--- src/rtl/instr_fetch_stage.sv ---
// Instruction fetch stage: owns the PC, fetches 8-bit instructions over req/ack
// and presents opcode/operand downstream. Optional HALT on 8'h00 via IFETCH_HALT_EN.
module instr_fetch_stage #(
    parameter int                  PC_WIDTH = 6,
    parameter logic [PC_WIDTH-1:0] RESET_PC = '0
) (
    input  logic                clk,
    input  logic                rst_n,
    output logic                imem_req,
    output logic [PC_WIDTH-1:0] imem_addr,
    input  logic [7:0]          imem_rdata,
    input  logic                imem_ack,
    input  logic                stall,
    input  logic                branch,
    output logic                instr_valid,
    output logic [1:0]          opcode,
    output logic [5:0]          operand,
    output logic [PC_WIDTH-1:0] pc_out,
    output logic                halted,
    output logic [1:0]          dbg_state
);

    // Handshakes: a fetch completes on a cycle with imem_req && imem_ack (req is held
    // until then); an instruction is consumed on a cycle with instr_valid && !stall.
    typedef enum logic [1:0] {
        S_IDLE  = 2'd0,
        S_FETCH = 2'd1,
        S_VALID = 2'd2
`ifdef IFETCH_HALT_EN
        ,
        S_HALT  = 2'd3
`endif
    } state_e;

    localparam logic [PC_WIDTH-1:0] PC_ONE = 1;

    state_e              state_q, state_d;
    logic [PC_WIDTH-1:0] pc_q, pc_d;
    logic [7:0]          instr_q, instr_d;

    always_ff @(posedge clk) begin
        if (!rst_n) begin
            state_q <= S_IDLE;
            pc_q    <= RESET_PC;
            instr_q <= '0;
        end else begin
            state_q <= state_d;
            pc_q    <= pc_d;
            instr_q <= instr_d;
        end
    end

    always_comb begin
        state_d = state_q;
        pc_d    = pc_q;
        instr_d = instr_q;
        case (state_q)
            S_IDLE: begin
                state_d = S_FETCH;
            end
            S_FETCH: begin
                if (imem_ack) begin
                    instr_d = imem_rdata;
                    state_d = S_VALID;
                end
            end
            S_VALID: begin
                // branch is only looked at in the consume cycle
                if (!stall) begin
`ifdef IFETCH_HALT_EN
                    if (instr_q == 8'h00) begin
                        state_d = S_HALT;
                    end else
`endif
                    begin
                        state_d = S_FETCH;
                        if (branch) begin
                            pc_d = instr_q[PC_WIDTH-1:0];
                        end else begin
                            pc_d = pc_q + PC_ONE;
                        end
                    end
                end
            end
`ifdef IFETCH_HALT_EN
            S_HALT: begin
                state_d = S_HALT;
            end
`endif
            default: begin
                state_d = S_IDLE;
            end
        endcase
    end

    // All outputs decode registered state only; nothing depends on ack or branch.
    assign imem_req    = (state_q == S_FETCH);
    assign imem_addr   = pc_q;
    assign instr_valid = (state_q == S_VALID);
    assign opcode      = instr_q[7:6];
    assign operand     = instr_q[5:0];
    assign pc_out      = pc_q;
    assign dbg_state   = state_q;
`ifdef IFETCH_HALT_EN
    assign halted      = (state_q == S_HALT);
`else
    assign halted      = 1'b0;
`endif

endmodule
--- config.mk ---
export PLATFORM = ihp-sg13g2
export DESIGN_NAME = instr_fetch_stage
export DESIGN_NICKNAME = d
export VERILOG_FILES = /design/src/rtl/instr_fetch_stage.sv
export SDC_FILE = /design/constraint.sdc
export NUM_CORES = 1
export LEC_CHECK = 0
export ABC_CLOCK_PERIOD_IN_PS = 2000
export BUFFER_PORTS_ARGS = -buffer_cell sg13g2_buf_2
export CORE_MARGIN = 20
export CORE_UTILIZATION = 35
export CTS_BUF_LIST = sg13g2_buf_8
export CTS_CLUSTER_DIAMETER = 50
export DETAILED_ROUTE_END_ITERATION = 8
export GPL_TIMING_DRIVEN = 0
export HOLD_SLACK_MARGIN = 0.02
export PLACE_DENSITY = 0.71
export SLEW_MARGIN = 20
export SYNTH_ARGS = -nofsm -noshare
export SYNTH_HDL_FRONTEND = slang
export SYNTH_SLANG_ARGS = --single-unit
--- constraint.sdc ---
create_clock -name clk -period 2 [get_ports clk]
set_input_delay 0.2 -clock clk [delete_from_list [all_inputs] [get_ports clk]]
set_output_delay 0.2 -clock clk [all_outputs]
set_load 0.03 [all_outputs]
Yosys cells after proc, flatten, opt, wreduce, memory -nomap -nowiden
Cells that the tools add are included.
{ "totals": {"regBits": 16, "out_inout_bits": 25, "in_bits": 13, "wordCells": 17} }
{ "classes": {"mux": 4, "add_sub_neg": 1, "n_eq_ne": 4, "n_reduce_logical": 4, "bitwise": 1} }
{ "op_table": {"columns": ["cell", "count"], "rows": [
  ["$add 6x1->6 const B", 1],
  ["$mux 6", 1],
  ["$pmux 2 s3", 1],
  ["$reduce_and 2->1", 3],
  ["$mux 2", 2],
  ["$eq 2x1->1 const B", 1],
  ["$eq 2x2->1 const B", 1],
  ["$logic_not 2->1", 1],
  ["$ne 2x1->1 const B", 1],
  ["$ne 2x2->1 const B", 1],
  ["$not 1->1", 1]
]} }

Depth between registers and ports, before layout
Gate-level depths: netlist (run 1).
{ "logic_depth": {"depth_word": 3, "ltp_mapped": 4, "depth_no_buf": 4} }

Worst setup path before layout (run 1)
OpenSTA, ideal clock, no wires.
{ "synth_path": {"path_type": "register to register", "from": "register state_q[1] (netlist: dbg_state[1])", "to": "register pc_q[0] (netlist: imem_addr[0])", "path_slack_ps": 939, "path_buffers": 0, "required_time_ps": 1862, "arrival_ps": 922, "setup_ps": 138, "synth_period_minus_slack_ps": 1061, "path_stages_with_launch": 5, "cell_sequence": "dfrbpq_1 -> nor2b_2 -> nor2b_2 -> o21ai_1 -> a221oi_1"} }
{ "synth_via": {"elab_chain_cells": 2} }
{ "synth_lines": {"columns": ["item", "line_no", "source"], "rows": [
  ["start, declared", "37", "state_e state_q, state_d;"],
  ["start signal, assigned", "47", "state_q <= state_d;"],
  ["$eq 2x2->1", null, null],
  ["named net instr_valid", "15", "output logic instr_valid,"],
  ["$reduce_and 2->1 (no source line)", null, null],
  ["end signal, assigned", "48", "pc_q <= pc_d;"],
  ["end, declared", "38", "logic [PC_WIDTH-1:0] pc_q, pc_d;"]
]} }
The timed path passes the listed nets, and every way through them passes these cells.
A chain may end at the register's enable or synchronous reset.

Final worst setup path (run 1)
{ "layout_path": {"from": "register state_q[1] (netlist: dbg_state[1])", "to": "output port imem_req"} }
{ "layout_via": {"elab_chain_cells": 1} }
{ "layout_lines": {"columns": ["item", "line_no", "source"], "rows": [
  ["$eq 2x1->1", "97", "assign imem_req = (state_q == S_FETCH);"],
  ["end, declared", "9", "output logic imem_req,"]
]} }
No other way between the ends.

==> results.toml, run 1 <==
[clocking]
holdBufCountCts = 0
cts_tree = "built"
cts_setup_buffers = 0
path_clk_slew_ns = 0.02
worstSkewPairLatency_ns = 0.14
cts_made_buffers = 5
cts.root.buffer_cell = "buf_8"
clock-sinks = 16
cts_resized = 0
htreeDepth = 2
cts_buffer_depth = 2

[critical_path]
critical_path_arrival_ns = 0.85
r2r_end = "instr_q[1]"
path_depth = 4
start_kind = "flip-flop"
cp_top_family = "buffers and inverters"
crit_fanout = 8
critPathKind = "reg2out"
r2r-start = "dbg_state[0]"
path_cells = "buf_1, buf_1, nor2b_1, buf_2"
r2r_slack_ns = 0.96
slowest_delay_ns = 0.21
crit_buf_inv = 3
cpMaxStageDelayCell = "dfrbpq_1"
worst_r2r_path_depth = 6
end_kind = "output pin"
crit_top_cell = "buf_1"
crit_required_ns = 1.80

[cells_and_area]
fillers = 238
diodes = 0
nets = 180
synthToLayoutAreaGrowth_pct = 37.97
fin_cells = 165
drive_gt1_frac = 0.2788

[status]
status = "completed"

[detailed_routing]
wirelength_um = 3771
first_iter_violations = 39
drt_pass1_iterations = 4
avgRoutedWirePerCell_um = 22.85
vias = 874
drc = 0
avgViaCountPerCell = 5.297
ant_nets = 0

[floorplanning]
dieArea_um2 = 11370
die_w_um = 106.6
row_count = 16
die_h_um = 106.6
io_pins = 38
taps = 0
start_util = 0.3877
core_um2 = 4006

[worst_hold_path]
hp-start = "imem_rdata[2]"
hp-class = "in2reg"
worstHoldPathCells = 3
min_to = "instr_q[2]"

[synth]
synth_area_per_cell_um2 = 14.93
synthCells = 104
synthesis.area_um2 = 1553
yosys_warnings = 1
ys_seq_area_frac = 0.5047
ys_types = 23
ys_seq_elements = 16

[global_route]
grt_usage = 0.04922
grt_max_degree = 9
globalRouteOverflowTotal = 0
antenna_found_initial = 0
grt_pass1_vias = 928
grt_pass1_wl_um = 5817

[sta]
tns_ns = 0
worst_pin_slew_ns = 0.1991
rsz0062_at_grt = "no"
finalSetupViolations = 0
period_share = 0.5260
hold_viol = 0
finalCriticalPeriod_ns = 1.052
drv_fanout = 0
fmax_ghz = 0.9506
fin_worst_skew_ns = 0.001089
maxSlewViolCount = 0
slew_headroom = 0.9206

[power]
ir_drop_mv = 2.539
powerDensity_nw_per_um2 = 370.5
power.leakage_nw = 128.2

[place]
dp_hpwl_um = 3007
port_buffers = 36
gp_congestion = 0.5559
dp.cells = 160

[job]
maxCapViolCount = 0
## sequential cells by signal, summed over array words and instances (netlist names)
register	count
instr_q	8
dbg_state	2
imem_addr	6
## per-layer routing
metal | wire, um | vias up | share of wire | global-route usage
Metal1 | - | 469 | - | -
Metal2 | 1773 | 387 | 0.47 | 0.1143
Metal3 | 1908 | 18 | 0.51 | 0.08587
Metal4 | 89 | 0 | 0.024 | 0
Metal5 | 0 | - | 0 | 0
## worst min-delay path, stage by stage
cell and delay [ns]:
buf_2 0.06, nand2_1 0.03, a21oi_1 0.05
## cell usage in the layout, fill, tap and decap left out, types with 2 or more instances in the layout
master and n:
dfrbpq_1 16, o21ai_1 16, buf_8 5, buf_2 36
nand2b_1 3, inv_1 3, a22oi_1 2, nand2_1 9
buf_1 15, a21oi_1 17, and2_1 5, nor2_1 8
nand3_1 2, nor2b_2 2, tiehi 16
## how the worst max path moves through the flow
stage / slack [ns] / endpoint / from
2_1_floorplan: 0.94 / imem_addr[0] / dbg_state[1]
3_3_place_gp: 1.09 / instr_q[5] / imem_ack
3_5_place_dp: 0.95 / instr_q[1] / imem_ack
4_1_cts: 0.95 / imem_req / dbg_state[1]
5_1_grt: 0.86 / instr_q[1] / dbg_state[0]
6_report: 0.95 / imem_req / dbg_state[1]
## area by class of cell
class | instances | area, um2 | area share
clock buffer | 5 | 117.9 | 0.05504
timing repair buffer | 41 | 362.9 | 0.1693
buffer | 10 | 72.58 | 0.03387
multi-input combinational | 73 | 665.9 | 0.3108
tie | 17 | 123.4 | 0.05758
inverter | 3 | 16.33 | 0.007621
sequential | 16 | 783.8 | 0.3658
## Yosys cell counts, drive strengths merged
library cell | number | share of area
and2 | 5 | 0.029
or2 | 1 | 0.0058
and4 | 1 | 0.0093
dfrbpq | 16 | 0.50
a21o | 1 | 0.0082
a221oi | 1 | 0.0093
a22oi | 2 | 0.014
o21ai | 16 | 0.093
nor2b | 3 | 0.022
inv | 3 | 0.011
tielo | 1 | 0.0047
buf | 10 | 0.047
nand3 | 2 | 0.012
tiehi | 1 | 0.0047
nand2 | 10 | 0.049
nand2b | 4 | 0.027
a21oi | 17 | 0.099
nor3 | 1 | 0.0058
nor2 | 9 | 0.044
## per-stage QoR
stage                     cell area, um2  total power, mW  hold WS [ns]  utilization  setup slack [ns]
after floorplan                     1662           0.4963        0.3058            -            0.9395
after global placement              1989           0.5222        0.2958       0.4964             1.087
after detailed placement            2025           0.5270        0.3063       0.5054            0.9487
after CTS                           2143           0.8005        0.2277       0.5349            0.9481
after global routing                2143           0.8224        0.2356       0.5349            0.8619
final                               2143           0.7939        0.2332       0.5349            0.9480
## kinds of logic after synthesis
family	Yosys count	synth area share
other cells	2	0.009346
flops	16	0.5047
compound gates	37	0.2243
buf+inv	13	0.05725
simple gates	36	0.2044
## power by group
part / switching (mW) / internal (mW)
clock: 0.0861 / 0.183
combinational: 0.0450 / 0.0258
sequential: 0.00635 / 0.447
total: 0.137 / 0.656
(Power assumes the default switching activity.)
==> inputs of run 2 (changes only) <==
--- a/config.mk
+++ b/config.mk
@@ -5,7 +5,7 @@
 export SDC_FILE = /design/constraint.sdc
 export NUM_CORES = 1
 export LEC_CHECK = 0
-export ABC_CLOCK_PERIOD_IN_PS = 2000
+export ABC_CLOCK_PERIOD_IN_PS = 1100
 export BUFFER_PORTS_ARGS = -buffer_cell sg13g2_buf_2
 export CORE_MARGIN = 20
 export CORE_UTILIZATION = 35
==> constraint.sdc (replaced) <==
create_clock -name clk -period 1.1 [get_ports clk]
set_input_delay 0.11 -clock clk [delete_from_list [all_inputs] [get_ports clk]]
set_output_delay 0.11 -clock clk [all_outputs]
set_load 0.03 [all_outputs]
==> results.toml, run 2 (synthesis results as in run 1) <==
[place]
dp.cells = 160
place_ws_ns = 0.06954
placed_area_um2 = 2025
gp_congestion = 0.5559
dp_hpwl_um = 3007
port_buffers = 36

[critical_path]
crit_fanout = 8
end_kind = "flip-flop"
critical_path_arrival_ns = 1.00
critPathKind = "reg2reg"
start_kind = "flip-flop"
crit_required_ns = 1.11

[sta]
tns_ns = 0
maxSlewViolCount = 0
final.setup.worst_slack_ns = 0.1124
finalSetupViolations = 0
drv_fanout = 0
worst_pin_slew_ns = 0.1938
period_share = 0.8978
rsz0062_at_grt = "no"
hold_viol = 0
fmax_ghz = 1.013
fin_worst_skew_ns = 0.0008082
slew_headroom = 0.9227
finalCriticalPeriod_ns = 0.9876

[cells_and_area]
largest_reg_flops = 8
diodes = 0
post-route-util = 0.5353
drive_gt1_frac = 0.2848
nets = 180
final_cell_area_um2 = 2145
layout_commonest_cell = "buf_2"
regMostFlops = "instr_q"
fillers = 242
synthToLayoutAreaGrowth_pct = 38.08
fin_cells = 165
final_cell_mix = "37 x buf_2, 17 x a21oi_1, 16 x o21ai_1, 16 x dfrbpq_1, 16 x tiehi"

[floorplanning]
dieArea_um2 = 11370
io_pins = 38
die_w_um = 106.6
taps = 0
die_h_um = 106.6
row_count = 16
start_util = 0.3877
core_um2 = 4006

[global_route]
grt_max_degree = 9
globalRouteOverflowTotal = 0
grt_usage = 0.04922
grt_pass1_vias = 928
grt_pass1_wl_um = 5817
antenna_found_initial = 0

[power]
power.leakage_nw = 127.5
powerDensity_nw_per_um2 = 672.4
ir_drop_mv = 4.479

[clocking]
path_clk_slew_ns = 0.02
cts_buffer_depth = 2
htreeDepth = 2
cts.root.buffer_cell = "buf_8"
clock-sinks = 16
cts_made_buffers = 5
holdBufCountCts = 0
cts_setup_buffers = 0
worstSkewPairLatency_ns = 0.14
cts_tree = "built"

[status]
status = "completed"

[job]
maxCapViolCount = 0

[detailed_routing]
ant_nets = 0
drt_pass1_iterations = 4
vias = 884
wirelength_um = 3768
avgViaCountPerCell = 5.358
avgRoutedWirePerCell_um = 22.84
drc = 0
first_iter_violations = 47

[worst_hold_path]
hp-class = "in2reg"
[run 2: changes by cell type in the layout (fill, tap and decap cells not counted)]
cell	delta
buf_1	-1
buf_2	+1
[run 2: per-stage QoR]
stage	hold WS (ns)	total power [mW]
after floorplan	0.2158	0.9024
after global placement	0.2814	0.9495
after detailed placement	0.2846	0.9581
after CTS	0.1377	1.456
after global routing	0.1456	1.496
final	0.1448	1.442
[run 2: worst max-delay path, stage by stage (launching register included)]
cell      delay, ns
dfrbpq_1       0.23
nand2_2        0.08
buf_1          0.17
nor2_2         0.08
buf_2          0.14
nand2_1        0.08
a21oi_1        0.07
[run 2: path summary, 6_finish.rpt]
path	from	to	slack [ns]	cells past startpoint
worst max-delay path	dbg_state[0]	instr_q[1]	0.11	6
worst max register to register	dbg_state[0]	instr_q[1]	0.11	6
worst min-delay path	imem_rdata[0]	instr_q[0]	0.14	3
worst min register to register	instr_q[6]	instr_q[6]	0.31	2
[run 2: power by group]
part           switching, mW  internal (mW)
Clock                  0.154          0.333
Sequential            0.0114          0.813
Combinational         0.0824         0.0475
[run 2: what timing repair did]
action,CTS,global route
endpoints found under the setup margin,0,7
endpoints found under the hold margin,0,0
gates resized for setup,0,1
[run 2: layer usage]
| layer | routed length, um | track usage | vias up |
|---|---|---|---|
| Metal5 | 0 | 0 | - |
| Metal2 | 1799 | 0.1143 | 405 |
| Metal1 | - | - | 470 |
| Metal3 | 1922 | 0.08587 | 9 |
| Metal4 | 46 | 0 | 0 |
[run 2: layout make-up]
cell class / instances / area [um2] / area share
clock buffer: 5 / 117.9 / 0.05499
inverter: 3 / 16.33 / 0.007614
tie: 17 / 123.4 / 0.05753
sequential: 16 / 783.8 / 0.3655
multi-input combinational: 73 / 665.9 / 0.3105
buffer: 10 / 72.58 / 0.03384
timing repair buffer: 41 / 364.7 / 0.1701
==> inputs of run 3 (changes only) <==
--- a/config.mk
+++ b/config.mk
@@ -5,6 +5,7 @@
 export SDC_FILE = /design/constraint.sdc
 export NUM_CORES = 1
 export LEC_CHECK = 0
+export ABC_AREA = 1
 export ABC_CLOCK_PERIOD_IN_PS = 1100
 export BUFFER_PORTS_ARGS = -buffer_cell sg13g2_buf_2
 export CORE_MARGIN = 20
@@ -14,7 +15,7 @@
 export DETAILED_ROUTE_END_ITERATION = 8
 export GPL_TIMING_DRIVEN = 0
 export HOLD_SLACK_MARGIN = 0.02
-export PLACE_DENSITY = 0.71
+export PLACE_DENSITY = 0.72
 export SLEW_MARGIN = 20
 export SYNTH_ARGS = -nofsm -noshare
 export SYNTH_HDL_FRONTEND = slang
==> results.toml, run 3 <==
[power]
swShare = 0.1804
ir_drop_mv = 7.337
powerDensity_nw_per_um2 = 712.3
internal_power_mw = 1.214
seq_power_share = 0.566
pwr-share-clk = 0.332
p_sw_mw = 0.2672
power.leakage_nw = 125.3
p_comb_frac = 0.102

[cells_and_area]
nets = 176
fillers = 246
regArea_um2 = 783.8
final_cell_mix = "36 x buf_2, 16 x dfrbpq_1, 16 x tiehi, 15 x a21oi_1, 14 x inv_1"
drive_gt1_frac = 0.3106
post-route-util = 0.5267
synthToLayoutAreaGrowth_pct = 38.07
diodes = 0
layout_commonest_cell = "buf_2"
fin_cells = 161
regMostFlops = "instr_q"
multi_input_area_um2 = 518.9
largest_reg_flops = 8

[place]
port_buffers = 35
dp_hpwl_um = 2775
gp_congestion = 0.5371
dp.cells = 155

[synth]
synth_mux_area_frac = 0
ys_seq_area_frac = 0.5205
ys.flop_type = "dfrbpq_1"
synth.most_common_cell = "dfrbpq_1"
ys_seq_elements = 16
synthesis.area_um2 = 1506
synth_compound_area_frac = 0.1915
synth-xor-area-share = 0
synth_comb_area_leader = "compound AO/OA/AOI/OAI gates"
yosys_warnings = 1
synth_common_cells = "16 x dfrbpq_1, 15 x a21oi_1, 14 x inv_1"
synth_top_area_frac = 0.5205
synth_area_leaders = "dfrbpq_1 52%, a21oi_1 9.0%, o21ai_1 6.6%"
yosys.area.top_type = "dfrbpq_1"
ys_types = 23
synthCells = 102
synth_area_per_cell_um2 = 14.76
synthSimpleGateAreaFrac = 0.1530

[sta]
tns_ns = 0
drv_fanout = 0
slew_headroom = 0.9353
period_share = 0.8577
fmax_ghz = 1.060
finalSetupViolations = 0
worst_pin_slew_ns = 0.1621
hold_viol = 0
maxSlewViolCount = 0
rsz0062_at_grt = "no"
finalCriticalPeriod_ns = 0.9435
fin_worst_skew_ns = 0.002657

[critical_path]
crit_buf_inv = 0
cp_top_family = "simple AND/OR/NAND/NOR gates"
start_kind = "flip-flop"
crit_required_ns = 1.12
crit_top_cell = "nand2_1"
slowest_delay_ns = 0.20
critical_path_arrival_ns = 0.97
crit_fanout = 4
critPathKind = "reg2reg"
end_kind = "flip-flop"
cpMaxStageDelayCell = "dfrbpq_1"
path_cells = "nand2_1, nor3_1, nand2_1, nand2_1, nand2_1, a21oi_1, nor2_1"

[detailed_routing]
avgViaCountPerCell = 5.019
avgRoutedWirePerCell_um = 20.75
drc = 0
wirelength_um = 3340
drt-metal2-wl_um = 1930
drt_pass1_iterations = 4
wl_metal4_um = 78
vias = 808
first_iter_violations = 42
wl_metal3_um = 1331
ant_nets = 0

[clocking]
cts_tree = "built"
htreeDepth = 2
worstSkewPairLatency_ns = 0.14
cts_made_buffers = 5
holdBufCountCts = 0
cts_buffer_depth = 2
path_clk_slew_ns = 0.02
clock-sinks = 16
cts.root.buffer_cell = "buf_8"
cts_setup_buffers = 0
cts_resized = 0

[floorplanning]
io_pins = 38
core_um2 = 3948
taps = 0
die_h_um = 105.6
row_count = 16
dieArea_um2 = 11150
start_util = 0.3814
die_w_um = 105.6

[global_route]
globalRouteOverflowTotal = 0
grt_pass1_wl_um = 4982
grt_usage = 0.04376
grt_max_degree = 9
grt_pass1_vias = 799
antenna_found_initial = 0

[worst_hold_path]
hp-class = "in2reg"

[job]
maxCapViolCount = 0

[status]
status = "completed"
[run 3: logic make-up (layout without fill, tap and decap cells)]
| group | count (synthesis) | in the layout |
|---|---|---|
| AO/OA/AOI/OAI | 30 | 30 |
| AND/OR/NAND/NOR | 27 | 27 |
| buffers and inverters | 27 | 71 |
| flip-flops | 16 | 16 |
| other | 2 | 17 |
[run 3: power by group through the flow]
stage,logic (mW),clock network [mW],registers [mW]
final,0.152,0.491,0.838
after global routing,0.165,0.522,0.840
after CTS,0.151,0.501,0.839
after detailed placement,0.150,0,0.844
after global placement,0.144,0,0.844
after floorplan,0.0658,0,0.869
[run 3: worst paths after layout]
kind	start	to	slack [ns]	cells past startpoint
worst max-delay path	imem_addr[0]	imem_addr[4]	0.16	7
worst min-delay path	stall	dbg_state[1]	0.18	3
worst max register to register	imem_addr[0]	imem_addr[4]	0.16	7
worst min register to register	instr_q[7]	instr_q[7]	0.29	2
[run 3: final cells by class]
type	count	share of cell area
Buffer	10	0.04363
Clock buffer	5	0.05672
Inverter	17	0.04712
Multi-Input combinational cell	57	0.2496
Sequential cell	16	0.3770
Tie cell	17	0.05934
Timing Repair Buffer	39	0.1667
[run 3: worst reg2reg max path, stage by stage, from the launching register on]
cell	delay [ns]
dfrbpq_1	0.20
nand2_1	0.11
nor3_1	0.15
nand2_1	0.09
nand2_1	0.06
nand2_1	0.09
a21oi_1	0.09
nor2_1	0.04
[run 3: stage by stage]
step	cell area, um2	hold WS [ns]	total power, mW	setup WS, ns
6_report	2079	0.1756	1.481	0.1565
5_1_grt	2079	0.1752	1.527	0.07151
4_1_cts	2072	0.1738	1.490	0.08136
3_5_place_dp	1954	0.2895	0.9943	0.08562
3_3_place_gp	1932	0.2751	0.9878	0.2657
2_1_floorplan	1615	0.2314	0.9347	0.1086
[run 3: routing by layer]
| metal | GRT usage | vias to the layer above | share of wire |
|---|---|---|---|
| Metal1 | - | 435 | - |
| Metal2 | 0.1253 | 350 | 0.58 |
| Metal3 | 0.05884 | 23 | 0.40 |
| Metal4 | 0 | 0 | 0.023 |
| Metal5 | 0 | - | 0 |
